This design was run with modified .lib files in place of the original ASAP7 PDK's. Gate delays, capacitances and power were changed (see the excerpt below), so these are not the results of the original ASAP7. The PDK's .lef, .gds and wire RC files are unchanged.

**config.mk**
```make
export PLATFORM = asap7
export DESIGN_NAME = vga_raster_out_flat
export DESIGN_NICKNAME = d
export VERILOG_FILES = /design/src/rtl/vga_raster_pkg.sv /design/src/rtl/vga_raster_out_if.sv /design/src/rtl/vga_sync_counter.sv /design/src/rtl/vga_raster_out.sv /design/src/flat_wrapper.sv
export SDC_FILE = /design/constraint.sdc
export NUM_CORES = 1
export LEC_CHECK = 0
export BC_NLDM_LIB_FILES = /design/modified/asap7sc7p5t_AO_RVT_FF_nldm_211120.lib /design/modified/asap7sc7p5t_INVBUF_RVT_FF_nldm_220122.lib /design/modified/asap7sc7p5t_OA_RVT_FF_nldm_211120.lib /design/modified/asap7sc7p5t_SIMPLE_RVT_FF_nldm_211120.lib /design/modified/asap7sc7p5t_SEQ_RVT_FF_nldm_220123.lib
export BUFFER_PORTS_ARGS = -buffer_cell BUFx2_ASAP7_75t_R
export CORE_MARGIN = 1
export CORE_UTILIZATION = 45
export CORNER = BC
export CTS_CLUSTER_DIAMETER = 10
export CTS_CLUSTER_SIZE = 30
export DETAILED_ROUTE_END_ITERATION = 10
export HOLD_SLACK_MARGIN = 8.0
export PLACE_DENSITY_LB_ADDON = 0.08
export SLEW_MARGIN = 20
export SYNTH_ARGS = -nofsm -noshare
export SYNTH_HDL_FRONTEND = slang
export SYNTH_SLANG_ARGS = --single-unit
```
**constraint.sdc**
```tcl
# times in ps, capacitances in fF
create_clock -name clock -period 410 [get_ports clock]
set_input_delay 41 -clock clock [delete_from_list [all_inputs] [get_ports clock]]
set_output_delay 41 -clock clock [all_outputs]
set_load 2 [all_outputs]
```
**src/rtl/vga_raster_pkg.sv**
```systemverilog
// vga_raster_pkg: default 640x480@60 timing, tile geometry and tile bit indexing
package vga_raster_pkg;
  localparam int CLK_DIV_D = 2;
  localparam int H_VISIBLE_D = 640;
  localparam int H_FRONT_D = 16;
  localparam int H_SYNC_D = 96;
  localparam int H_BACK_D = 48;
  localparam int V_VISIBLE_D = 480;
  localparam int V_FRONT_D = 10;
  localparam int V_SYNC_D = 2;
  localparam int V_BACK_D = 33;
  localparam int H_TOTAL_D = H_VISIBLE_D + H_FRONT_D + H_SYNC_D + H_BACK_D;
  localparam int V_TOTAL_D = V_VISIBLE_D + V_FRONT_D + V_SYNC_D + V_BACK_D;
  localparam int TILE_COLS = 4;
  localparam int TILE_ROWS = 2;
  localparam int TILE_W_D = H_VISIBLE_D / TILE_COLS;
  localparam int TILE_H_D = V_VISIBLE_D / TILE_ROWS;
  function automatic logic [2:0] tile_idx(input logic row, input logic [1:0] col);
    return {row, col};
  endfunction
endpackage

```
**src/rtl/vga_raster_out_if.sv**
```systemverilog
// vga_raster_out_if: framebuffer input and VGA pin bundle
interface vga_raster_out_if;
  logic [7:0] framebuffer;
  logic vga_hsync;
  logic vga_vsync;
  logic vga_r;
  logic vga_g;
  logic vga_b;
  modport master(input framebuffer, output vga_hsync, vga_vsync, vga_r, vga_g, vga_b);
  modport slave(output framebuffer, input vga_hsync, vga_vsync, vga_r, vga_g, vga_b);
endinterface

```
**src/rtl/vga_sync_counter.sv**
```systemverilog
// vga_sync_counter: pixel divider, raster counters and active-low sync decode
module vga_sync_counter
  import vga_raster_pkg::*;
#(
  parameter int CLK_DIV = CLK_DIV_D,
  parameter int H_VISIBLE = H_VISIBLE_D,
  parameter int H_FRONT = H_FRONT_D,
  parameter int H_SYNC = H_SYNC_D,
  parameter int H_BACK = H_BACK_D,
  parameter int V_VISIBLE = V_VISIBLE_D,
  parameter int V_FRONT = V_FRONT_D,
  parameter int V_SYNC = V_SYNC_D,
  parameter int V_BACK = V_BACK_D,
  localparam int H_TOTAL = H_VISIBLE + H_FRONT + H_SYNC + H_BACK,
  localparam int V_TOTAL = V_VISIBLE + V_FRONT + V_SYNC + V_BACK,
  localparam int HW = $clog2(H_TOTAL),
  localparam int VW = $clog2(V_TOTAL)
) (
  input  logic          clock,
  input  logic          reset,
  output logic          pix_tick,
  output logic [HW-1:0] h_cnt,
  output logic [VW-1:0] v_cnt,
  output logic          visible,
  output logic          hsync_n,
  output logic          vsync_n
);
  localparam int DW = CLK_DIV > 1 ? $clog2(CLK_DIV) : 1;
  logic [DW-1:0] div;
  logic h_last;
  assign pix_tick = div == DW'(CLK_DIV - 1);
  assign h_last = h_cnt == HW'(H_TOTAL - 1);
  always_ff @(posedge clock) begin
    if (reset) begin
      div <= '0;
      h_cnt <= '0;
      v_cnt <= '0;
    end else begin
      div <= pix_tick ? '0 : div + 1'b1;
      if (pix_tick) begin
        h_cnt <= h_last ? '0 : h_cnt + 1'b1;
        if (h_last) v_cnt <= v_cnt == VW'(V_TOTAL - 1) ? '0 : v_cnt + 1'b1;
      end
    end
  end
  // compared as int so a sync window ending exactly at the total cannot overflow the counter width
  assign visible = int'(h_cnt) < H_VISIBLE && int'(v_cnt) < V_VISIBLE;
  assign hsync_n = !(int'(h_cnt) >= H_VISIBLE + H_FRONT && int'(h_cnt) < H_VISIBLE + H_FRONT + H_SYNC);
  assign vsync_n = !(int'(v_cnt) >= V_VISIBLE + V_FRONT && int'(v_cnt) < V_VISIBLE + V_FRONT + V_SYNC);
endmodule

```
**src/rtl/vga_raster_out.sv**
```systemverilog
// vga_raster_out: 4x2 tile raster from a per-frame shadowed 8-bit framebuffer
module vga_raster_out
  import vga_raster_pkg::*;
#(
  parameter int CLK_DIV = CLK_DIV_D,
  parameter int H_VISIBLE = H_VISIBLE_D,
  parameter int H_FRONT = H_FRONT_D,
  parameter int H_SYNC = H_SYNC_D,
  parameter int H_BACK = H_BACK_D,
  parameter int V_VISIBLE = V_VISIBLE_D,
  parameter int V_FRONT = V_FRONT_D,
  parameter int V_SYNC = V_SYNC_D,
  parameter int V_BACK = V_BACK_D,
  parameter bit SYNC_ACTIVE = 1'b0
) (
  input logic clock,
  input logic reset,
  vga_raster_out_if.master bus
);
  localparam int H_TOTAL = H_VISIBLE + H_FRONT + H_SYNC + H_BACK;
  localparam int V_TOTAL = V_VISIBLE + V_FRONT + V_SYNC + V_BACK;
  localparam int HW = $clog2(H_TOTAL);
  localparam int VW = $clog2(V_TOTAL);
  localparam int TILE_W = H_VISIBLE / TILE_COLS;
  localparam int TILE_H = V_VISIBLE / TILE_ROWS;
  logic pix_tick, visible, hsync_n, vsync_n, row, pix;
  logic [HW-1:0] h_cnt;
  logic [VW-1:0] v_cnt;
  logic [1:0] col;
  logic [7:0] shadow;
  vga_sync_counter #(
    .CLK_DIV(CLK_DIV), .H_VISIBLE(H_VISIBLE), .H_FRONT(H_FRONT), .H_SYNC(H_SYNC), .H_BACK(H_BACK),
    .V_VISIBLE(V_VISIBLE), .V_FRONT(V_FRONT), .V_SYNC(V_SYNC), .V_BACK(V_BACK)
  ) u_sync (
    .clock(clock), .reset(reset), .pix_tick(pix_tick), .h_cnt(h_cnt), .v_cnt(v_cnt),
    .visible(visible), .hsync_n(hsync_n), .vsync_n(vsync_n)
  );
  always_comb begin
    col = int'(h_cnt) >= 3 * TILE_W ? 2'd3 : int'(h_cnt) >= 2 * TILE_W ? 2'd2 : int'(h_cnt) >= TILE_W ? 2'd1 : 2'd0;
    row = int'(v_cnt) >= TILE_H;
    pix = visible & shadow[tile_idx(row, col)];
  end
  // capture on the first blank line so the whole visible frame sees one value
  always_ff @(posedge clock) begin
    if (reset) begin
      shadow <= '0;
      bus.vga_hsync <= !SYNC_ACTIVE;
      bus.vga_vsync <= !SYNC_ACTIVE;
      bus.vga_r <= 1'b0;
      bus.vga_g <= 1'b0;
      bus.vga_b <= 1'b0;
    end else begin
      if (pix_tick && h_cnt == '0 && int'(v_cnt) == V_VISIBLE) shadow <= bus.framebuffer;
      bus.vga_hsync <= hsync_n ^ SYNC_ACTIVE;
      bus.vga_vsync <= vsync_n ^ SYNC_ACTIVE;
      bus.vga_r <= pix;
      bus.vga_g <= pix;
      bus.vga_b <= pix;
    end
  end
endmodule

```
**src/flat_wrapper.sv**
```systemverilog
// flat-port wrapper written by rule: the top's interface ports become plain ports
module vga_raster_out_flat import vga_raster_pkg::*;
#(
  parameter int CLK_DIV = CLK_DIV_D,
  parameter int H_VISIBLE = H_VISIBLE_D,
  parameter int H_FRONT = H_FRONT_D,
  parameter int H_SYNC = H_SYNC_D,
  parameter int H_BACK = H_BACK_D,
  parameter int V_VISIBLE = V_VISIBLE_D,
  parameter int V_FRONT = V_FRONT_D,
  parameter int V_SYNC = V_SYNC_D,
  parameter int V_BACK = V_BACK_D,
  parameter bit SYNC_ACTIVE = 1'b0
)
  (clock, reset, bus_framebuffer, bus_vga_hsync, bus_vga_vsync, bus_vga_r, bus_vga_g, bus_vga_b);
  vga_raster_out_if bus_i ();
  input logic clock;
  input logic reset;
  input wire logic [$bits(bus_i.framebuffer)-1:0] bus_framebuffer;
  output wire logic [$bits(bus_i.vga_hsync)-1:0] bus_vga_hsync;
  output wire logic [$bits(bus_i.vga_vsync)-1:0] bus_vga_vsync;
  output wire logic [$bits(bus_i.vga_r)-1:0] bus_vga_r;
  output wire logic [$bits(bus_i.vga_g)-1:0] bus_vga_g;
  output wire logic [$bits(bus_i.vga_b)-1:0] bus_vga_b;
  assign bus_i.framebuffer = bus_framebuffer;
  assign bus_vga_hsync = bus_i.vga_hsync;
  assign bus_vga_vsync = bus_i.vga_vsync;
  assign bus_vga_r = bus_i.vga_r;
  assign bus_vga_g = bus_i.vga_g;
  assign bus_vga_b = bus_i.vga_b;
  vga_raster_out #(.CLK_DIV(CLK_DIV), .H_VISIBLE(H_VISIBLE), .H_FRONT(H_FRONT), .H_SYNC(H_SYNC), .H_BACK(H_BACK), .V_VISIBLE(V_VISIBLE), .V_FRONT(V_FRONT), .V_SYNC(V_SYNC), .V_BACK(V_BACK), .SYNC_ACTIVE(SYNC_ACTIVE)) u_core (.clock(clock), .reset(reset), .bus(bus_i));
endmodule
```
**asap7_excerpts/config.mk**
```make
# From asap7/config.mk (excerpt)
# A value set with ?= is a default, which the design's own settings replace.
export DONT_USE_CELLS          = *x1p*_ASAP7* *xp*_ASAP7*
export DONT_USE_CELLS          += SDF* ICG*
export IO_PLACER_H             ?= M4
export IO_PLACER_V             ?= M5
export PLACE_DENSITY ?= 0.60
export MIN_ROUTING_LAYER       ?= M2
export MIN_CLK_ROUTING_LAYER   ?= M4
export MAX_ROUTING_LAYER       ?= M7
```
**asap7_excerpts/tech.lef**
```lef
# From asap7/lef/asap7_tech_1x_201209.lef (excerpt)
LAYER M2
  TYPE ROUTING ;
  DIRECTION HORIZONTAL ;
  WIDTH 0.018 ;
  PITCH 0.045 0.036 ;
END M2
LAYER M3
  TYPE ROUTING ;
  DIRECTION VERTICAL ;
  PITCH 0.036 ;
  WIDTH 0.018 ;
END M3
LAYER M4
  TYPE ROUTING ;
  DIRECTION HORIZONTAL ;
  PITCH 0.048 ;
  WIDTH 0.024 ;
END M4
LAYER M5
  TYPE ROUTING ;
  DIRECTION VERTICAL ;
  PITCH 0.048 ;
  WIDTH 0.024 ;
END M5
LAYER M6
  TYPE ROUTING ;
  DIRECTION HORIZONTAL ;
  PITCH 0.064 ;
  WIDTH 0.032 ;
END M6
LAYER M7
  TYPE ROUTING ;
  DIRECTION VERTICAL ;
  PITCH 0.064 ;
  WIDTH 0.032 ;
  TYPE ROUTING ;
  DIRECTION VERTICAL ;
END M7
# From asap7/lef/asap7sc7p5t_28_R_1x_220121a.lef (excerpt)
SITE asap7sc7p5t
  CLASS CORE ;
  SIZE 0.054 BY 0.270 ;
END asap7sc7p5t
```
**asap7_excerpts/setRC.tcl**
```tcl
# From asap7/setRC.tcl (excerpt)
# Resistance in kohm and capacitance in fF, per um of wire. Final timing uses extracted values instead.
set_layer_rc -layer M2 -resistance 4.62311E-02 -capacitance 1.84542E-01
set_layer_rc -layer M3 -resistance 3.63251E-02 -capacitance 1.53955E-01
set_layer_rc -layer M4 -resistance 2.03083E-02 -capacitance 1.89434E-01
set_layer_rc -layer M5 -resistance 1.93005E-02 -capacitance 1.71593E-01
set_layer_rc -layer M6 -resistance 1.18619E-02 -capacitance 1.76146E-01
set_layer_rc -layer M7 -resistance 1.25311E-02 -capacitance 1.47030E-01
set_wire_rc -signal -resistance 3.23151E-02 -capacitance 1.73323E-01
set_wire_rc -clock -resistance 5.13971E-02 -capacitance 1.44549E-01
```
**asap7_excerpts/modified/cells.lib**
```liberty
/* modified .lib (not the original values) */
/* Excerpt of the modified library that the flow read. Cells: for some kinds of gate, the type with
   the most instances after synthesis of the first run. Some cells of the worst setup path after
   layout of the first run are included. Some of that path's arcs have their delay table, with only
   the index points near the path's slews and loads. The other tables are samples, cut to their
   first index points. Units and nominal conditions, the same in each file, are given once.
   Everything else is left out. */
/* /design/modified/asap7sc7p5t_AO_RVT_FF_nldm_211120.lib (modified) */
library (asap7sc7p5t_AO_RVT_FF_nldm_211120) {
  delay_model : table_lookup;
  capacitive_load_unit (1,ff);
  leakage_power_unit : "1pW";
  time_unit : "1ps";
  voltage_unit : "1V";
  input_threshold_pct_fall : 50;
  input_threshold_pct_rise : 50;
  nom_voltage : 0.77;
  output_threshold_pct_fall : 50;
  output_threshold_pct_rise : 50;
  slew_lower_threshold_pct_fall : 10;
  slew_lower_threshold_pct_rise : 10;
  slew_upper_threshold_pct_fall : 90;
  slew_upper_threshold_pct_rise : 90;
  lu_table_template (delay_template_7x7_x1) {
    variable_1 : input_net_transition;
    variable_2 : total_output_net_capacitance;
  }
  cell (AO21x1_ASAP7_75t_R) {
    area : 0.08748;
    leakage_power () {
      value : 41.0076;
    }
    pin (Y) {
      direction : output;
      function : "(A1 * A2) + (B)";
      timing () {
        related_pin : "A1";
        timing_sense : positive_unate;
        timing_type : combinational;
        cell_rise (delay_template_7x7_x1) {
          index_1 ("5, 10, 20");
          index_2 ("0.72, 1.44");
          values ( \
            "13.9052, 16.4704", \
            "14.8953, 17.4647", \
            "16.5346, 19.151" \
          );
        }
      }
    }
    pin (A1) {
      direction : input;
      capacitance : 0.589008;
      rise_capacitance : 0.589008;
      fall_capacitance : 0.581017;
    }
    pin (A2) {
      direction : input;
      capacitance : 0.602464;
      rise_capacitance : 0.602464;
      fall_capacitance : 0.602301;
    }
    pin (B) {
      direction : input;
      capacitance : 0.60274;
      rise_capacitance : 0.595477;
      fall_capacitance : 0.60274;
    }
  }
}
/* /design/modified/asap7sc7p5t_INVBUF_RVT_FF_nldm_220122.lib (modified) */
library (asap7sc7p5t_INVBUF_RVT_FF_nldm_211120) {
  lu_table_template (delay_template_7x7_x1) {
    variable_1 : input_net_transition;
    variable_2 : total_output_net_capacitance;
  }
  cell (BUFx2_ASAP7_75t_R) {
    area : 0.0729;
    leakage_power () {
      value : 76.5412;
    }
    pin (Y) {
      direction : output;
      function : "A";
      timing () {
        related_pin : "A";
        timing_sense : positive_unate;
        timing_type : combinational;
        cell_rise (delay_template_7x7_x1) {
          index_1 ("5, 10, 20");
          index_2 ("1.44, 2.88, 5.76");
          values ( \
            "22.3294, 26.3537, 33.4896", \
            "25.0125, 29.0265, 36.1668", \
            "29.7674, 33.7563, 40.8785" \
          );
        }
      }
    }
    pin (A) {
      direction : input;
      capacitance : 0.421241;
      rise_capacitance : 0.421241;
      fall_capacitance : 0.420995;
    }
  }
  cell (INVx1_ASAP7_75t_R) {
    area : 0.04374;
    leakage_power () {
      value : 18.2651;
    }
    pin (Y) {
      direction : output;
      function : "!A";
      timing () {
        related_pin : "A";
        timing_sense : negative_unate;
        timing_type : combinational;
        cell_rise (delay_template_7x7_x1) {
          index_1 ("5, 10, 20");
          index_2 ("0.72, 1.44, 2.88");
          values ( \
            "5.14806, 7.10554, 10.9386", \
            "6.61307, 8.77241, 12.5882", \
            "8.68634, 11.5546, 16.0743" \
          );
        }
      }
    }
    pin (A) {
      direction : input;
      capacitance : 0.60167;
      rise_capacitance : 0.601637;
      fall_capacitance : 0.60167;
    }
  }
}
/* /design/modified/asap7sc7p5t_OA_RVT_FF_nldm_211120.lib (modified) */
library (asap7sc7p5t_OA_RVT_FF_nldm_211120) {
  lu_table_template (delay_template_7x7_x1) {
    variable_1 : input_net_transition;
    variable_2 : total_output_net_capacitance;
  }
  cell (OA211x2_ASAP7_75t_R) {
    area : 0.11664;
    leakage_power () {
      value : 70.3168;
    }
    pin (Y) {
      direction : output;
      function : "(A1 * B * C) + (A2 * B * C)";
      timing () {
        related_pin : "A1";
        timing_sense : positive_unate;
        timing_type : combinational;
        cell_rise (delay_template_7x7_x1) {
          index_1 ("5, 10, 20");
          index_2 ("1.44, 2.88, 5.76");
          values ( \
            "29.6193, 34.0326, 41.3216", \
            "31.7914, 36.0583, 43.3824", \
            "35.9735, 40.344, 47.6405" \
          );
        }
      }
    }
    pin (A1) {
      direction : input;
      capacitance : 0.454579;
      rise_capacitance : 0.450777;
      fall_capacitance : 0.454579;
    }
    pin (A2) {
      direction : input;
      capacitance : 0.479152;
      rise_capacitance : 0.478856;
      fall_capacitance : 0.479152;
    }
    pin (B) {
      direction : input;
      capacitance : 0.367094;
      rise_capacitance : 0.367094;
      fall_capacitance : 0.361444;
    }
    pin (C) {
      direction : input;
      capacitance : 0.375699;
      rise_capacitance : 0.375699;
      fall_capacitance : 0.368879;
    }
  }
}
/* /design/modified/asap7sc7p5t_SIMPLE_RVT_FF_nldm_211120.lib (modified) */
library (asap7sc7p5t_SIMPLE_RVT_FF_nldm_250407) {
  lu_table_template (delay_template_7x7) {
    variable_1 : input_net_transition;
    variable_2 : total_output_net_capacitance;
  }
  power_lut_template (power_template_7x7) {
    variable_1 : input_transition_time;
    variable_2 : total_output_net_capacitance;
  }
  cell (AND2x2_ASAP7_75t_R) {
    area : 0.08748;
    pin (Y) {
      direction : output;
      function : "(A * B)";
      timing () {
        related_pin : "B";
        timing_sense : positive_unate;
        timing_type : combinational;
        cell_rise (delay_template_7x7) {
          index_1 ("5, 10");
          index_2 ("1.44, 2.88");
          values ( \
            "16.1534, 18.941", \
            "17.7682, 20.5438" \
          );
        }
      }
    }
    pin (A) {
      direction : input;
      capacitance : 0.395869;
      rise_capacitance : 0.395869;
      fall_capacitance : 0.387965;
    }
    pin (B) {
      direction : input;
      capacitance : 0.403908;
      rise_capacitance : 0.403297;
      fall_capacitance : 0.403908;
    }
  }
  cell (AND3x1_ASAP7_75t_R) {
    area : 0.08748;
    cell_leakage_power : 42.5583;
    leakage_power () {
      value : 42.5583;
    }
    pin (Y) {
      direction : output;
      function : "(A * B * C)";
      internal_power () {
        related_pin : "C";
        rise_power (power_template_7x7) {
          index_1 ("5, 10, 20");
          index_2 ("0.72, 1.44");
          values ( \
            "0.354882, 0.36452", \
            "0.344418, 0.353952", \
            "0.334709, 0.340946" \
          );
        }
      }
    }
    pin (A) {
      direction : input;
      capacitance : 0.457325;
      rise_capacitance : 0.456695;
      fall_capacitance : 0.457325;
    }
    pin (B) {
      direction : input;
      capacitance : 0.428713;
      rise_capacitance : 0.428713;
      fall_capacitance : 0.420893;
    }
    pin (C) {
      direction : input;
      capacitance : 0.451792;
      rise_capacitance : 0.451792;
      fall_capacitance : 0.443435;
    }
  }
  cell (NAND2x1_ASAP7_75t_R) {
    area : 0.08748;
    cell_leakage_power : 56.2276;
    leakage_power () {
      value : 56.2276;
    }
    pin (Y) {
      direction : output;
      function : "(!A) + (!B)";
      timing () {
        related_pin : "A";
        timing_sense : negative_unate;
        timing_type : combinational;
        cell_rise (delay_template_7x7) {
          index_1 ("5, 10, 20");
          index_2 ("0.72, 1.44, 2.88");
          values ( \
            "8.29779, 10.4402, 14.6048", \
            "10.0516, 12.2068, 16.3997", \
            "13.1549, 15.7193, 20.0775" \
          );
        }
      }
      internal_power () {
        related_pin : "B";
        rise_power (power_template_7x7) {
          index_1 ("5, 10");
          index_2 ("0.72, 1.44");
          values ( \
            "0.297841, 0.325636", \
            "0.271648, 0.295764" \
          );
        }
      }
    }
    pin (A) {
      direction : input;
      capacitance : 0.755286;
      rise_capacitance : 0.755286;
      fall_capacitance : 0.731717;
    }
    pin (B) {
      direction : input;
      capacitance : 0.756385;
      rise_capacitance : 0.755258;
      fall_capacitance : 0.756385;
    }
  }
  cell (NOR2x1_ASAP7_75t_R) {
    area : 0.08748;
    cell_leakage_power : 25.6888;
    leakage_power () {
      value : 25.6888;
    }
    pin (Y) {
      direction : output;
      function : "(!A * !B)";
      timing () {
        related_pin : "A";
        timing_sense : negative_unate;
        timing_type : combinational;
        cell_rise (delay_template_7x7) {
          index_1 ("5, 10, 20");
          index_2 ("0.72, 1.44, 2.88");
          values ( \
            "9.81613, 12.5491, 17.8944", \
            "11.5793, 14.3995, 19.7716", \
            "13.8509, 17.2133, 23.1826" \
          );
        }
      }
    }
    pin (A) {
      direction : input;
      capacitance : 1.10033;
      rise_capacitance : 1.06328;
      fall_capacitance : 1.10033;
    }
    pin (B) {
      direction : input;
      capacitance : 1.11523;
      rise_capacitance : 1.11523;
      fall_capacitance : 1.11325;
    }
  }
  cell (OR4x1_ASAP7_75t_R) {
    area : 0.10206;
    cell_leakage_power : 27.9989;
    leakage_power () {
      value : 27.9989;
    }
    pin (Y) {
      direction : output;
      function : "(A) + (B) + (C) + (D)";
    }
    pin (A) {
      direction : input;
      capacitance : 0.689777;
      rise_capacitance : 0.689777;
      fall_capacitance : 0.688149;
    }
    pin (B) {
      direction : input;
      capacitance : 0.644327;
      rise_capacitance : 0.632251;
      fall_capacitance : 0.644327;
    }
    pin (C) {
      direction : input;
      capacitance : 0.642951;
      rise_capacitance : 0.629649;
      fall_capacitance : 0.642951;
    }
    pin (D) {
      direction : input;
      capacitance : 0.661965;
      rise_capacitance : 0.647504;
      fall_capacitance : 0.661965;
    }
  }
  cell (OR5x1_ASAP7_75t_R) {
    area : 0.11664;
    pin (Y) {
      direction : output;
      function : "(A) + (B) + (C) + (D) + (E)";
      timing () {
        related_pin : "C";
        timing_sense : positive_unate;
        timing_type : combinational;
        cell_fall (delay_template_7x7) {
          index_1 ("20, 40");
          index_2 ("5.76, 11.52, 23.04");
          values ( \
            "57.6757, 74.9173, 106.846", \
            "61.6455, 78.9135, 110.857" \
          );
        }
      }
    }
    pin (A) {
      direction : input;
      capacitance : 0.595707;
      rise_capacitance : 0.595707;
      fall_capacitance : 0.593708;
    }
    pin (B) {
      direction : input;
      capacitance : 0.548602;
      rise_capacitance : 0.536638;
      fall_capacitance : 0.548602;
    }
    pin (C) {
      direction : input;
      capacitance : 0.546498;
      rise_capacitance : 0.533953;
      fall_capacitance : 0.546498;
    }
    pin (D) {
      direction : input;
      capacitance : 0.546924;
      rise_capacitance : 0.533405;
      fall_capacitance : 0.546924;
    }
    pin (E) {
      direction : input;
      capacitance : 0.589731;
      rise_capacitance : 0.575352;
      fall_capacitance : 0.589731;
    }
  }
  cell (XOR2x2_ASAP7_75t_R) {
    area : 0.16038;
    cell_leakage_power : 75.7056;
    leakage_power () {
      value : 75.7056;
    }
    pin (Y) {
      direction : output;
      function : "(A * !B) + (!A * B)";
      timing () {
        related_pin : "B";
        timing_sense : non_unate;
        timing_type : combinational;
        cell_rise (delay_template_7x7) {
          index_1 ("10, 20");
          index_2 ("1.44, 2.88");
          values ( \
            "30.4705, 33.6214", \
            "34.0228, 37.1708" \
          );
        }
      }
    }
    pin (A) {
      direction : input;
      capacitance : 0.756828;
      rise_capacitance : 0.698226;
      fall_capacitance : 0.756828;
    }
    pin (B) {
      direction : input;
      capacitance : 0.822122;
      rise_capacitance : 0.822122;
      fall_capacitance : 0.817152;
    }
  }
}
/* /design/modified/asap7sc7p5t_SEQ_RVT_FF_nldm_220123.lib (modified) */
library (asap7sc7p5t_SEQ_RVT_FF_nldm_220123) {
  lu_table_template (delay_template_7x7) {
    variable_1 : input_net_transition;
    variable_2 : total_output_net_capacitance;
  }
  power_lut_template (passive_power_template_7x1) {
    variable_1 : input_transition_time;
  }
  cell (DFFHQNx1_ASAP7_75t_R) {
    area : 0.2916;
    leakage_power () {
      value : 79.8699;
    }
    pin (QN) {
      direction : output;
      function : "IQN";
      timing () {
        related_pin : "CLK";
        timing_sense : non_unate;
        timing_type : rising_edge;
        cell_fall (delay_template_7x7) {
          index_1 ("20, 40");
          index_2 ("2.88, 5.76, 11.52");
          values ( \
            "59.0883, 70.5202, 89.6034", \
            "64.145, 75.5766, 94.6464" \
          );
        }
      }
    }
    pin (CLK) {
      direction : input;
      capacitance : 0.375847;
      rise_capacitance : 0.372563;
      fall_capacitance : 0.375847;
      internal_power () {
        when : "(!D * !QN)";
        fall_power (passive_power_template_7x1) {
          index_1 ("5, 10, 20");
          values ( \
            "0.540154, 0.535794, 0.531913" \
          );
        }
      }
    }
    pin (D) {
      direction : input;
      capacitance : 0.447372;
      rise_capacitance : 0.447372;
      fall_capacitance : 0.445864;
    }
    ff (IQN,IQNN) {
      clocked_on : "CLK";
      next_state : "!D";
    }
  }
}
```
Results with the modified .lib:
# Word level (Yosys, flattened, before mapping)
# Index checks and enable logic that the tools add are counted.
[word_totals] register_bits=32 input_bits=10 wordCells=42
[op_classes] n_addsub=3 magnitude_cmp=11 eq_ne=3 mux=7 bitwise_logic=1 reduce_logical=10
[op_table] op="10-bit == test, second input constant" n=3
[op_table] op="10-bit by 9-bit >= comparator with 1-bit output, second input constant" n=3
[op_table] op="10-bit by 1-bit adder with 10-bit output, second input constant" n=2
[op_table] op="10-bit by 8-bit >= comparator with 1-bit output, second input constant" n=2
[op_table] op="10-bit less-than comparator, second input constant" n=2
[op_table] op="10-bit by 9-bit less-than comparator with 1-bit output, second input constant" n=2
[op_table] op="10-bit 2-to-1 mux" n=2
[op_table] op="10-bit >= comparator, second input constant" n=1
[op_table] op="10-bit logical NOT" n=1
[op_table] op="1-bit logical AND" n=5
[op_table] op="3-bit by 4-bit less-than comparator with 1-bit output, second input constant" n=1
[op_table] op="2-bit 2-to-1 mux" n=2
[op_table] op="1-bit binary-select mux with 3-bit select" n=1
[op_table] op="1-bit logical NOT" n=2
[op_table] op="1-bit 2-to-1 mux" n=2
[op_table] op="2-bit AND reduction" n=1
[op_table] op="2-bit OR reduction" n=1
[op_table] op="1-bit adder, second input constant" n=1
[op_table] op="1-bit AND" n=1

# Longest topological paths before layout
# Gate-level depths: netlist of the first run.
[depth] ltp_word=7 mapped_depth=8

# By module
# From an unflattened synthesis of the first run, not the netlist that was laid out.
[unflattened] cells_unflattened=234 hier_area_um2=29.670
[modules_own_cells] mod="vga_sync_counter" n_inst=1 cells_per_inst=156 area_each_um2=19.158 seq_area_each_um2=6.124
[modules_own_cells] mod="vga_raster_out" n_inst=1 cells_per_inst=78 area_each_um2=10.512 seq_area_each_um2=3.208

# Worst setup path after synthesis of the first run
# Ideal clock, no wire load.
[synth_path] path_type="reg2reg" start="register u_core.u_sync.div, in the netlist u_core.u_sync.pix_tick" end="register u_core.u_sync.v_cnt[3]" setup_ps=19.3 arrival_ps=279.5 setup_slack_ps=111.2 stages_incl_launch_ff=8 synth_period_minus_slack_ps=298.8 cell_sequence="DFFHQNx1 BUFx6f OR5x1 OR5x1 BUFx6f OR4x1 XOR2x2 AND2x4"
[synth_between] elab_chain_cells=1
[synth_lines] element="from (decl)" line_no="vga_sync_counter.sv:29" text="logic [DW-1:0] div;"
[synth_lines] element="from (signal assigned)" line_no="vga_sync_counter.sv:39" text="div <= pix_tick ? '0 : div + 1'b1;"
[synth_lines] element="2-bit AND reduction (no source line)"
[synth_lines] element="to (signal assigned)" line_no="vga_sync_counter.sv:42" text="if (h_last) v_cnt <= v_cnt == VW'(V_TOTAL - 1) ? '0 : v_cnt + 1'b1;"
[synth_lines] element="to (decl)" line_no="vga_sync_counter.sv:23" text="output logic [VW-1:0] v_cnt,"
# Every way passes these cells.
# A chain may end at the register's enable or synchronous reset.

# Worst setup path after layout of the first run
[layout_path] start="register u_core.u_sync.div, in the netlist u_core.u_sync.pix_tick" end="register u_core.u_sync.v_cnt[7]"
# Same word-level chain as after synthesis.

# Use of the excerpt's cells after synthesis of the first run
[synth_cells_by_type] lib_cell="DFFHQNx1" n=32 total_area_um2=9.331
[synth_cells_by_type] lib_cell="NAND2x1" n=19 total_area_um2=1.662
[synth_cells_by_type] lib_cell="AND3x1" n=16 total_area_um2=1.400
[synth_cells_by_type] lib_cell="INVx1" n=14 total_area_um2=0.612
[synth_cells_by_type] lib_cell="BUFx2" n=12 total_area_um2=0.875
[synth_cells_by_type] lib_cell="OA211x2" n=11 total_area_um2=1.283
[synth_cells_by_type] lib_cell="AND2x2" n=10 total_area_um2=0.875
[synth_cells_by_type] lib_cell="OR4x1" n=9 total_area_um2=0.919
[synth_cells_by_type] lib_cell="XOR2x2" n=7 total_area_um2=1.123
[synth_cells_by_type] lib_cell="AO21x1" n=6 total_area_um2=0.525
[synth_cells_by_type] lib_cell="OR5x1" n=4 total_area_um2=0.467
[synth_cells_by_type] lib_cell="NOR2x1" n=3 total_area_um2=0.262
[synth_cells_by_type] lib_cell="other types (19)" n=54 total_area_um2=6.284
[synth_cells_by_type] lib_cell="all cells" n=197 total_area_um2=25.617

# Slew, load and delay along the final worst setup path of the first run
# Extracted parasitics: loads include the wires, and delays are computed at the effective capacitance, not at the whole load.
[layout_launch] path_type="reg2reg" launch_clk_at_ps=61.5
[layout_arcs] lib_cell="DFFHQNx1" pins="CLK->QN" edges="rise->fall" wire_delay_in_ps=0.0 in_slew_ps=30.8 fanout=6 output_load_fF=4.62 cell_delay_ps=68.6
[layout_arcs] lib_cell="OR5x1" pins="A->Y" edges="fall->fall" wire_delay_in_ps=0.3 in_slew_ps=44.6 fanout=6 output_load_fF=4.75 cell_delay_ps=56.1
[layout_arcs] lib_cell="OR5x1" pins="C->Y" edges="fall->fall" wire_delay_in_ps=0.3 in_slew_ps=39.5 fanout=13 output_load_fF=10.06 cell_delay_ps=72.8
[layout_arcs] lib_cell="OR5x1" pins="D->Y" edges="fall->fall" wire_delay_in_ps=3.1 in_slew_ps=73.5 fanout=2 output_load_fF=1.47 cell_delay_ps=50.2
[layout_arcs] lib_cell="XOR2x2" pins="B->Y" edges="fall->rise" wire_delay_in_ps=0.1 in_slew_ps=19.0 fanout=1 output_load_fF=0.44 cell_delay_ps=31.5
[layout_arcs] lib_cell="AND2x2" pins="B->Y" edges="rise->rise" wire_delay_in_ps=0.0 in_slew_ps=7.7 fanout=1 output_load_fF=0.48 cell_delay_ps=15.1
[layout_capture] arrival_ps=359.7 required_time_ps=461.5 setup_slack_ps=101.8

Results with the modified .lib:
==> results of run 1 <==
logic make-up after synthesis:
family | count (synthesis) | synth area share
AO/OA/AOI/OAI | 33 | 0.1651
flip-flops | 32 | 0.3643
buffers and inverters | 41 | 0.1138
XOR/XNOR | 9 | 0.05692
AND/OR/NAND/NOR | 82 | 0.2999
metal layers:
| metal | part of all wire | wire, um |
|---|---|---|
| M2 | 0.44 | 171 |
| M3 | 0.46 | 177 |
| M4 | 0.067 | 26 |
| M5 | 0.033 | 13 |
| M6 | 0 | 0 |
| M7 | 0 | 0 |
what timing repair did:
action / 4_1_cts / 5_1_grt
gates resized for setup: 0 / 0
hold endpoints to repair: 0 / 2
setup buffers: 0 / 0
hold buffers: 0 / 2
flip-flops by register name, indices dropped and copies added, names as in the netlist:
name / cells
u_core.u_sync.h_cnt: 10
u_core.u_sync.v_cnt: 10
u_core.shadow: 8
u_core.bus.vga_hsync: 1
u_core.bus.vga_r: 1
u_core.bus.vga_vsync: 1
u_core.u_sync.pix_tick: 1
stage by stage:
stage	utilization	total power (W)
floorplan	-	0.00009773
global placement	0.4746	0.00009929
detailed placement	0.4746	0.00009942
CTS	0.4836	0.0001443
global route	0.4863	0.0001491
finish	0.4863	0.0001438
area by class of cell:
class / instances / area [um^2]
clock inverters: 1 / 0.05832
clock buffers: 6 / 0.4374
fillers: 284 / 28.11
inverters: 15 / 0.6707
flip-flops and latches: 32 / 9.331
repair buffers: 16 / 1.166
well taps: 54 / 1.575
multi-input cells: 124 / 13.37
how the worst max path moves through the flow:
stage,endpoint,slack [ps],startpoint,cells past startpoint
floorplan,u_core.u_sync.v_cnt[3],111,u_core.u_sync.pix_tick,7
global placement,u_core.u_sync.v_cnt[7],109,u_core.u_sync.pix_tick,5
detailed placement,u_core.u_sync.v_cnt[7],105,u_core.u_sync.pix_tick,5
CTS,u_core.u_sync.v_cnt[7],104,u_core.u_sync.pix_tick,5
global route,u_core.u_sync.v_cnt[7],95,u_core.u_sync.pix_tick,5
finish,u_core.u_sync.v_cnt[7],102,u_core.u_sync.pix_tick,5
power by group through the flow:
stage          clock [W]  sequential, W  combinational [W]
4_1_cts        0.0000483      0.0000887         0.00000733
3_5_place_dp           0      0.0000921         0.00000729
5_1_grt        0.0000522      0.0000888         0.00000808
3_3_place_gp           0      0.0000920         0.00000728
2_1_floorplan          0      0.0000917         0.00000606
6_report       0.0000475      0.0000887         0.00000765
placed cells by master (no fill, tap or decap), types with 3 or more instances in the layout:
| cell type | count |
|---|---|
| AO21x1_ASAP7_75t_R | 6 |
| NOR2x1_ASAP7_75t_R | 3 |
| OAI21x1_ASAP7_75t_R | 4 |
| DFFHQNx1_ASAP7_75t_R | 32 |
| NAND2x1_ASAP7_75t_R | 19 |
| OA211x2_ASAP7_75t_R | 11 |
| OR2x2_ASAP7_75t_R | 4 |
| OA21x2_ASAP7_75t_R | 3 |
| AND2x2_ASAP7_75t_R | 10 |
| AND4x1_ASAP7_75t_R | 3 |
| OA31x2_ASAP7_75t_R | 3 |
| AND3x1_ASAP7_75t_R | 16 |
| OR4x1_ASAP7_75t_R | 9 |
| INVx1_ASAP7_75t_R | 14 |
| BUFx2_ASAP7_75t_R | 22 |
| OR3x1_ASAP7_75t_R | 9 |
| OR5x1_ASAP7_75t_R | 4 |
| XOR2x2_ASAP7_75t_R | 7 |
==> Flow_metrics.wiki, run 1 <==
{| class="wikitable"
! Metric !! Value
|-
| Most frequent cells after synthesis || DFFHQNx1_ASAP7_75t_R, NAND2x1_ASAP7_75t_R, AND3x1_ASAP7_75t_R
|-
| Fmax || 3244 MHz
|-
| Count of port buffers added during placement || 14
|-
| GRT Total Usage || 0.05840
|-
| Register bit count reported by yosys || 32
|-
| Via Count || 1,586
|-
| Switching power || 0.00003504 W
|-
| Transition at the pin with the smallest max-transition slack || 100.6 ps
|-
| Max_cap viols || 0
|-
| Arrival time of data at the critical path endpoint || 360 ps
|-
| Post-synth ARST share || 0
|-
| Power density over cell area || 5405 nW/um^2
|-
| Filler-free cell count of the finished design || ~250
|-
| Antenna diodes || 0
|-
| Setup total negative slack || 0 ps
|-
| Total congestion overflow after global routing || 0
|-
| Relative contribution of sequential cells to total power || 0.617
|-
| Worst setup slack after layout || just over 100 ps
|-
| Distinct cell type count of the synthesized netlist || 31
|-
| Post-Route WL || 389 um
|-
| Cell occurring most often along the worst timing path || OR5x1_ASAP7_75t_R
|-
| Wire length per cell || 1.569 um
|-
| Maximum number of pins on one net before global-route repair || 27
|-
| Busiest layer in global routing || M2
|-
| Yosys top cell area share || 0.3643
|-
| Fraction of the cycle the final worst path needs || 0.7518
|-
| Yosys warnings || 1
|-
| Clock buffer count from CTS || 5
|-
| Req. time, crit path || between 400 and 500 ps
|-
| Clock power share || 0.330
|-
| Cell Area, Synth || 25.62 um^2
|-
| Crit-path cells || OR5x1 -> OR5x1 -> OR5x1 -> XOR2x2 -> AND2x2
|-
| Sequential fraction of the synthesis area || 0.3643
|-
| Routed vias/inst || about 6.4
|-
| Fraction of final layout cells sized beyond drive strength 1 || 0.3454
|-
| Setup slack on the worst flop-to-flop path || 102 ps
|-
| CP Capture Type || flop
|-
| Clock-pin slew on the worst setup and hold paths || 31 ps
|-
| Unrepaired setup endpoints after global routing || no
|-
| Global placement routability congestion || just over 0.5
|-
| Die area || around 91 um^2
|-
| Placed wire-length estimate after detailed placement || 280.2 um
|-
| Top-level port count || 15
|-
| CTS H-tree depth || 2
|-
| Cell type contributing the most total cell area after synthesis || DFFHQNx1_ASAP7_75t_R
|-
| Largest vdd supply drop || approximately 0.97 mV
|-
| Average cell area after synthesis || ~0.13 um^2
|-
| Critical Path Fanout Max || 13
|-
| Crit Reg-Reg Endpoint || u_core.u_sync.v_cnt[7]
|-
| Total cell area at the placement stage || 25.97 um^2
|-
| Number of search-and-repair iterations in the first detailed-routing pass || 4
|-
| Die boundary width || approximately 9.5 um
|-
| Cell area after layout || about 27 um^2
|-
| Number of routed nets with antenna violations || 0
|-
| Most repeated cell in the gate-level netlist after synthesis || DFFHQNx1_ASAP7_75t_R
|-
| HP Class || in -> reg
|-
| Proportion of total power due to net switching || 0.2437
|-
| Post-synthesis to final-layout area growth || 3.870%
|-
| Critical path buffers and inverters || 0
|-
| Initial drt markers || 28
|-
| Standard-cell rows || 27
|-
| Max Slew Vio Count || 0
|-
| Worst Hold Path Cells || 2
|-
| Worst setup timing slack at the placement stage || 104.6 ps
|-
| Placed Cells || about 240
|-
| Result of the run || finished, final reports clean
|-
| Post-Syn Instances || 197
|-
| Cell leakage power || around 9.8 nW
|-
| Clock tree from TritonCTS || built
|-
| Hold violation total from the final report || 0
|-
| Worst Hold Path EP || u_core.shadow[6]
|-
| Critical path launch point type || flop
|-
| Internal portion of total power || 0.0001088 W
|-
| DRC viols || 0
|-
| Final-stage net count || 204
|-
| M2 routing resource usage after global routing || 0.1352
|-
| Largest cells by area after synthesis || DFFHQNx1_ASAP7_75t_R, NAND2x1_ASAP7_75t_R, AND3x1_ASAP7_75t_R
|-
| Skew-Pair Late Insertion Delay || 62 ps
|-
| Combinational Power Share || 0.053
|-
| Syn nets || slightly above 200
|-
| Final clock skew || 3.823 ps
|-
| M3 Usage GRT || 0.1059
|-
| Setup Crit Path Kind || reg -> reg
|-
| Die Y || 9.544 um
|-
| Minimum period implied by the final worst setup slack || about 310 ps
|-
| Slowest stage cell on the critical path || OR5x1_ASAP7_75t_R
|-
| Initial Utilization || 0.4682
|-
| Clk sink count || 32
|-
| R2R cell count || 5
|-
| Main flop type after synthesis || DFFHQNx1_ASAP7_75t_R
|-
| Gate family responsible for the most delay along the worst path || simple AND/OR/NAND/NOR gates
|-
| Clk Tree Root Cell || BUFx2_ASAP7_75t_R
|-
| GRT M4 Usage || 0.02251
|-
| Deepest clock path buffer count || 2
|-
| Standard cell core area || 54.72 um^2
|-
| Wire length of the first global-routing pass || 676 um
|-
| Beginning of the worst register-to-register path || u_core.u_sync.pix_tick
|-
| Hold Slack || 11.77 ps
|-
| Vias in the first global route || 1,567
|-
| Final setup violating endpoints || 0
|-
| Startpoint of the lowest-slack hold path || bus_framebuffer[6]
|-
| Max_slew headroom || 0.6857
|-
| Highest cell delay on the worst timing path || roughly 73 ps
|}
Power figures use the tool's default switching activity.
==> inputs of run 2 (changes only) <==
Clock period 410 ps to 255 ps, I/O delays scaled along.
Results with the modified .lib:
==> run 2 against run 1 <==
Wire length grew 16%. Cell area grew 12%. Fmax grew 22%. Sequential cell count did not move. Clock power is 43% higher. Final cell count grew 13%. Non-clock buffer count increased by 31. Sequential power increased by 59%. Global-route usage up 0.68 points. Die area did not move. Via count increased by 11%. Critical path type unchanged. Critical endpoint is now u_core.u_sync.v_cnt[6].
==> Flow_metrics.wiki, run 2 (synthesis results as in run 1) <==
{| class="wikitable"
! Metric !! Value
|-
| Final-stage net count || 237 (+16%)
|-
| Crit-path cells || OR5x1 -> OR5x2 -> BUFx6f -> OR4x1 -> NAND2x1 -> AND3x1
|-
| Critical Path Stages || 6 (+1)
|-
| Clock power share || 0.299 (-0.031)
|-
| DRC viols || 0 (unchanged)
|-
| Post-Route WL || 453 um (+16%)
|-
| Start point of the critical path || u_core.u_sync.h_cnt[3]
|-
| Number of routed nets with antenna violations || 0 (unchanged)
|-
| Highest cell delay on the worst timing path || 53 ps (-19 ps)
|-
| Worst setup slack after layout || 2.352 ps (-99.41 ps)
|-
| Final setup violating endpoints || 0 (unchanged)
|-
| Wire length of the first global-routing pass || 752 um (+11%)
|-
| Initial drt markers || 26 (-7.1%)
|-
| Last element of the critical path || u_core.u_sync.v_cnt[6]
|-
| Clock tree from TritonCTS || built
|-
| Die area || 91.09 um^2 (unchanged)
|-
| Fraction of the core area covered by cells at the end of the flow || 0.5428 (+0.05649)
|-
| R2R cell count || 6 (+1)
|-
| Clk sink count || 32 (unchanged)
|-
| Total congestion overflow after global routing || 0 (unchanged)
|-
| Clock buffer count from CTS || 5 (unchanged)
|-
| Via Count || 1,753 (+11%)
|-
| Placed wire-length estimate after detailed placement || 314.2 um (+12%)
|-
| Registers with the most flip-flops || u_core.u_sync.h_cnt (10), u_core.u_sync.v_cnt (10), u_core.shadow (8)
|-
| Req. time, crit path || 306 ps (-156 ps)
|-
| Post-synthesis to final-layout area growth || 15.94%
|-
| Skew-Pair Late Insertion Delay || 61 ps (about the same)
|-
| Clock-pin slew on the worst setup and hold paths || 29 ps (-2 ps)
|-
| Beginning of the worst register-to-register path || u_core.u_sync.h_cnt[3]
|-
| Routed vias/inst || 6.283 (-1.8%)
|-
| CTS H-tree depth || 2 (unchanged)
|-
| Transition at the pin with the smallest max-transition slack || 98.15 ps (-2.417 ps)
|-
| Count of port buffers added during placement || 14 (unchanged)
|-
| Largest vdd supply drop || 1.675 mV (+73%)
|-
| Max_cap viols || 0 (unchanged)
|-
| Commonest non-fill, non-tap cells in the layout || DFFHQNx1_ASAP7_75t_R, BUFx2_ASAP7_75t_R, NAND2x1_ASAP7_75t_R
|-
| Top-level port count || 15 (unchanged)
|-
| Footprint of the multi-input gates || 13.60 um^2 (+1.7%)
|-
| Slowest stage cell on the critical path || OR5x2_ASAP7_75t_R
|-
| Final clock skew || 3.890 ps (+0.06743 ps)
|-
| Max Slew Vio Count || 0 (unchanged)
|-
| Switching power || 0.00005458 W (+56%)
|-
| Result of the run || finished, final reports clean
|-
| Critical path launch point type || flop
|-
| Vias in the first global route || 1,723 (+10%)
|-
| Crit Reg-Reg Endpoint || u_core.u_sync.v_cnt[6]
|-
| Fmax || 3958 MHz (+22%)
|-
| Critical path buffers and inverters || 1 (+1)
|-
| Worst setup timing slack at the placement stage || -18.80 ps (-123.4 ps)
|-
| Fraction of final layout cells sized beyond drive strength 1 || 0.4356 (+0.09019)
|-
| Global placement routability congestion || 0.5232 (+3.9%)
|-
| Cell leakage power || 13.93 nW (+42%)
|-
| Setup slack on the worst flop-to-flop path || 2 ps (-99 ps)
|-
| Die Y || 9.544 um (unchanged)
|-
| GRT Total Usage || 0.06516 (+0.006764)
|-
| Max_slew headroom || 0.6933 (+0.007554)
|-
| CP Capture Type || flop
|-
| Standard cell core area || 54.72 um^2 (unchanged)
|-
| Fraction of the cycle the final worst path needs || 0.9908 (+0.2390)
|-
| Internal portion of total power || 0.0001727 W (+59%)
|-
| Minimum period implied by the final worst setup slack || 252.6 ps (-55.59 ps)
|-
| Setup Crit Path Kind || reg -> reg
|-
| Total Power Consumption || 0.0002272 W (+58%)
|-
| Unrepaired setup endpoints after global routing || yes
|-
| Gate family responsible for the most delay along the worst path || simple AND/OR/NAND/NOR gates
|-
| Filler cells || 326 (+15%)
|-
| Proportion of total power due to net switching || 0.2402 (-0.003496)
|-
| Maximum number of pins on one net before global-route repair || 27 (unchanged)
|-
| Leading cell type in the layout, fill and taps excluded || DFFHQNx1_ASAP7_75t_R
|-
| Number of search-and-repair iterations in the first detailed-routing pass || 3 (-1)
|-
| Clk Tree Root Cell || BUFx2_ASAP7_75t_R
|-
| Initial Utilization || 0.4682 (unchanged)
|-
| Arrival time of data at the critical path endpoint || 303 ps (-57 ps)
|-
| Register area || 9.331 um^2 (unchanged)
|-
| Critical Path Fanout Max || 5 (-8)
|-
| Deepest clock path buffer count || 2 (unchanged)
|-
| Hold violation total from the final report || 0 (unchanged)
|-
| Power density over cell area || 7652 nW/um^2 (+42%)
|-
| Die boundary width || 9.544 um (unchanged)
|-
| Wire length per cell || 1.624 um (+3.5%)
|-
| Relative contribution of sequential cells to total power || 0.621 (+0.004)
|-
| Antenna diodes || 0 (unchanged)
|-
| Combinational Power Share || 0.080 (+0.027)
|-
| Standard-cell rows || 27 (unchanged)
|-
| HP Class || in -> reg
|}
-- run 2: cell types whose count changed in the layout (fill, tap and decap cells not counted), sizes merged --
cell,change
INV,-1
OR4,+1
BUF,+30
OR5,+1
-- run 2: stage by stage --
stage	hold WS [ps]	TNS, ps	cells	instance area [um^2]
5_1_grt	16.39	-8.191	279	29.70
6_report	19.70	0	279	29.70
4_1_cts	17.65	0	275	29.19
3_5_place_dp	61.90	-47.17	259	27.95
3_3_place_gp	60.41	-27.37	259	27.95
2_1_floorplan	31.15	-301.7	197	25.89
-- run 2: final cells by class --
type / count / area share
Tap cell: 54 / 0.05302
Sequential cell: 32 / 0.3142
Multi-Input combinational cell: 126 / 0.4580
Clock buffer: 5 / 0.01227
Inverter: 15 / 0.02455
Timing Repair Buffer: 47 / 0.1379
-- run 2: worst register-to-register path, stage delays in order (launching register included) --
cell	delay (ps)
DFFHQNx1_ASAP7_75t_R	53
OR5x1_ASAP7_75t_R	49
OR5x2_ASAP7_75t_R	54
BUFx6f_ASAP7_75t_R	31
OR4x1_ASAP7_75t_R	29
NAND2x1_ASAP7_75t_R	9
AND3x1_ASAP7_75t_R	20
-- run 2: how the worst min path moves through the flow --
stage / startpoint / cells after the start / endpoint
2_1_floorplan: reset / 2 / u_core.u_sync.v_cnt[0]
3_3_place_gp: u_core.u_sync.v_cnt[6] / 2 / u_core.u_sync.v_cnt[6]
3_5_place_dp: u_core.u_sync.v_cnt[6] / 2 / u_core.u_sync.v_cnt[6]
4_1_cts: bus_framebuffer[1] / 3 / u_core.shadow[1]
5_1_grt: bus_framebuffer[7] / 3 / u_core.shadow[7]
6_report: bus_framebuffer[2] / 3 / u_core.shadow[2]
-- run 2: metal layers --
metal | share of wire | GRT usage | wire (um) | vias up
M7 | 0 | 0 | 0 | -
M6 | 0 | 0 | 0 | 0
M4 | 0.055 | 0.02251 | 25 | 16
M3 | 0.49 | 0.1239 | 220 | 61
M5 | 0.031 | 0.02351 | 14 | 0
M1 | - | - | - | 732
M2 | 0.43 | 0.1482 | 193 | 944
-- run 2: power by group through the flow --
stage	clock [W]	sequential, W	combinational [W]
final	0.0000679	0.000141	0.0000182
after global routing	0.0000737	0.000141	0.0000193
after CTS	0.0000688	0.000141	0.0000176
after detailed placement	0	0.000147	0.0000151
after global placement	0	0.000147	0.0000150
after floorplan	0	0.000147	0.00000987
-- run 2: what timing repair did --
item | 4_1_cts | 5_1_grt
endpoints found under the hold margin | 12 | 0
resized for setup | 1 | 4
cloned | 1 | 1
pin swaps | 1 | 7
hold buffers | 9 | 0
setup buffers | 1 | 3
endpoints found under the setup margin | 4 | 6
==> inputs of run 3 (changes only) <==
Settings changed: BUFFER_PORTS_ARGS -buffer_cell BUFx2_ASAP7_75t_R to default, DONT_BUFFER_PORTS from default to 1, MAX_ROUTING_LAYER from default to M5.
Results with the modified .lib:
==> run 3 against run 2 <==
The flow now finishes with violations (setup timing). Utilization is 0.51 points lower. Clock power grew 24%. Global-route usage grew 1.9 points. Die area is the same. Non-clock buffer count decreased by 5. Setup slack worse by 4.2 ps. Worst hold slack got worse by 4.0 ps. Wire length decreased by 0.22%. Critical path depth is the same. Largest cell class unchanged. Largest power group unchanged.
==> Flow_metrics.wiki, run 3 (synthesis results as in run 1) <==
{| class="wikitable"
! Metric !! Value
|-
| Wire length of the first global-routing pass || 744 um (-1.1%)
|-
| Cell leakage power || 13.36 nW (-4.1%)
|-
| M2 wire length || 191 um (-1.0%)
|-
| Result of the run || complete, but fails checks
|-
| Critical path launch point type || flop
|-
| Routed vias/inst || 6.368 (+1.4%)
|-
| Commonest non-fill, non-tap cells in the layout || DFFHQNx1_ASAP7_75t_R, BUFx2_ASAP7_75t_R, NAND2x1_ASAP7_75t_R
|-
| Minimum period implied by the final worst setup slack || 256.8 ps (+4.170 ps)
|-
| Power density over cell area || 8265 nW/um^2 (+8.0%)
|-
| Count of port buffers added during placement || 0 (-14)
|-
| Standard-cell rows || 27 (unchanged)
|-
| Clk Tree Root Cell || BUFx2_ASAP7_75t_R
|-
| Placed wire-length estimate after detailed placement || 308.9 um (-1.7%)
|-
| Skew-Pair Late Insertion Delay || 62 ps (about the same)
|-
| Standard cell core area || 54.72 um^2 (unchanged)
|-
| Top-level port count || 15 (unchanged)
|-
| Max_slew headroom || 0.6960 (+0.002673)
|-
| Post-Route WL || 452 um (-0.22%)
|-
| DRC viols || 0 (unchanged)
|-
| Clk sink count || 32 (unchanged)
|-
| Via Count || 1,764 (+0.63%)
|-
| Critical Path Fanout Max || 5 (unchanged)
|-
| Registers with the most flip-flops || u_core.u_sync.h_cnt (10), u_core.u_sync.v_cnt (10), u_core.shadow (8)
|-
| Initial drt markers || 27 (+3.8%)
|-
| Die boundary width || 9.544 um (unchanged)
|-
| Clock buffer count from CTS || 5 (unchanged)
|-
| Vias in the first global route || 1,750 (+1.6%)
|-
| Fraction of final layout cells sized beyond drive strength 1 || 0.4305 (-0.005062)
|-
| Switching power || 0.00006029 W (+10%)
|-
| CTS H-tree depth || 2 (unchanged)
|-
| Final clock skew || 4.396 ps (+0.5057 ps)
|-
| Setup slack on the worst flop-to-flop path || -2 ps (-4 ps)
|-
| Global placement routability congestion || 0.5744 (+9.8%)
|-
| Wire length per cell || 1.632 um (+0.50%)
|-
| Antenna diodes || 0 (unchanged)
|-
| Hold violation total from the final report || 0 (unchanged)
|-
| Fmax || 3894 MHz (-1.6%)
|-
| Combinational Power Share || 0.074 (-0.006)
|-
| Post-synthesis to final-layout area growth || 14.85%
|-
| Unrepaired setup endpoints after global routing || yes
|-
| R2R cell count || 6 (unchanged)
|-
| M3 Wirelength || 219 um (-0.45%)
|-
| Final-stage net count || 232 (-2.1%)
|-
| Transition at the pin with the smallest max-transition slack || 97.29 ps (-0.8554 ps)
|-
| Final setup violating endpoints || 2 (+2)
|-
| Deepest clock path buffer count || 2 (unchanged)
|-
| Clock power share || 0.345 (+0.046)
|-
| Clock tree from TritonCTS || built
|-
| Relative contribution of sequential cells to total power || 0.581 (-0.040)
|-
| Total congestion overflow after global routing || 0 (unchanged)
|-
| Worst Hold Path Cells || 4 (+1)
|-
| Internal portion of total power || 0.0001829 W (+5.9%)
|-
| Largest vdd supply drop || 1.847 mV (+10%)
|-
| Violations in the final reports || setup timing
|-
| Max_cap viols || 0 (unchanged)
|-
| Die Y || 9.544 um (unchanged)
|-
| Req. time, crit path || 306 ps (about the same)
|-
| CP Capture Type || flop
|-
| Clock-pin slew on the worst setup and hold paths || 33 ps (+4 ps)
|-
| HP Class || in -> reg
|-
| Arrival time of data at the critical path endpoint || 308 ps (+5 ps)
|-
| Total Power Consumption || 0.0002432 W (+7.0%)
|-
| Worst setup slack after layout || -1.818 ps (-4.170 ps)
|-
| Hold Slack || 15.69 ps (-4.014 ps)
|-
| Fraction of the cycle the final worst path needs || 1.007 (+0.01635)
|-
| Setup Crit Path Kind || reg -> reg
|-
| Sum of M4 wire segment lengths after detailed routing || 30 um (+20%)
|-
| Die area || 91.09 um^2 (unchanged)
|-
| Initial Utilization || 0.4682 (unchanged)
|-
| Number of search-and-repair iterations in the first detailed-routing pass || 3 (unchanged)
|-
| Maximum number of pins on one net before global-route repair || 27 (unchanged)
|-
| Proportion of total power due to net switching || 0.2479 (+0.007766)
|-
| Number of routed nets with antenna violations || 0 (unchanged)
|-
| Leading cell type in the layout, fill and taps excluded || DFFHQNx1_ASAP7_75t_R
|-
| Max Slew Vio Count || 0 (unchanged)
|-
| GRT Total Usage || 0.08431 (+0.01914)
|}
==> run 3: cell count changes in the layout (fill, tap and decap cells not counted) <==
cell,previous run,this run
BUFx2_ASAP7_75t_R,28,25
BUFx4f_ASAP7_75t_R,1,2
BUFx6f_ASAP7_75t_R,5,3
INVx2_ASAP7_75t_R,0,2
==> run 3: power by group through the flow <==
| stage | Clock, W | Sequential [W] | Combinational [W] |
|---|---|---|---|
| floorplan | 0 | 0.000147 | 0.00000987 |
| global placement | 0 | 0.000147 | 0.0000120 |
| detailed placement | 0 | 0.000147 | 0.0000121 |
| CTS | 0.0000867 | 0.000141 | 0.0000175 |
| global route | 0.0000911 | 0.000141 | 0.0000190 |
| finish | 0.0000839 | 0.000141 | 0.0000180 |
==> run 3: area by class of cell <==
class	count	area, um^2
fillers	295	25.30
multi-input cells	126	13.60
flip-flops and latches	32	9.331
repair buffers	42	3.587
well taps	54	1.575
inverters	15	0.7290
clock buffers	6	0.4811
clock inverters	2	0.1166
==> run 3: critical path, cell delays in order, from the launching register on <==
cell	delay (ps)
DFFHQNx1_ASAP7_75t_R	55
OR5x1_ASAP7_75t_R	46
BUFx4f_ASAP7_75t_R	33
OR4x1_ASAP7_75t_R	41
OR3x1_ASAP7_75t_R	27
XNOR2x2_ASAP7_75t_R	25
AND3x1_ASAP7_75t_R	19
==> run 3: final timing paths <==
kind | start | end
worst max-delay path | u_core.u_sync.h_cnt[0] | u_core.u_sync.h_cnt[9]
worst min-delay path | reset | u_core.u_sync.v_cnt[2]
worst max register to register | u_core.u_sync.h_cnt[0] | u_core.u_sync.h_cnt[9]
worst min register to register | u_core.u_sync.v_cnt[6] | u_core.u_sync.v_cnt[6]
==> run 3: per-layer routing <==
metal / up-vias / part of all wire / GRT usage
M7: - / 0 / -
M4: 15 / 0.066 / 0.02067
M6: 0 / 0 / -
M2: 945 / 0.42 / 0.1431
M3: 78 / 0.48 / 0.1288
M1: 726 / - / -
M5: 0 / 0.027 / 0.02207
==> run 3: what timing repair did <==
action	4_1_cts	5_1_grt
gates resized for setup	2	1
setup endpoints to repair	3	9
endpoints found under the hold margin	30	0
cloned	1	1
setup buffers	1	0
pin swaps	4	5
hold buffers	20	0
==> run 3: metrics by stage <==
stage / utilization / setup TNS [ps] / instance area (um^2) / setup slack [ps] / instances
3_5_place_dp: 0.4943 / -27.63 / 27.05 / -13.13 / 247
6_report: 0.5377 / -2.631 / 29.42 / -1.818 / 277
5_1_grt: 0.5377 / -23.34 / 29.42 / -6.793 / 277
2_1_floorplan: - / -301.7 / 25.89 / -43.35 / 197
3_3_place_gp: 0.4943 / -16.97 / 27.05 / -8.988 / 247
4_1_cts: 0.5364 / -1.285 / 29.35 / -1.285 / 277
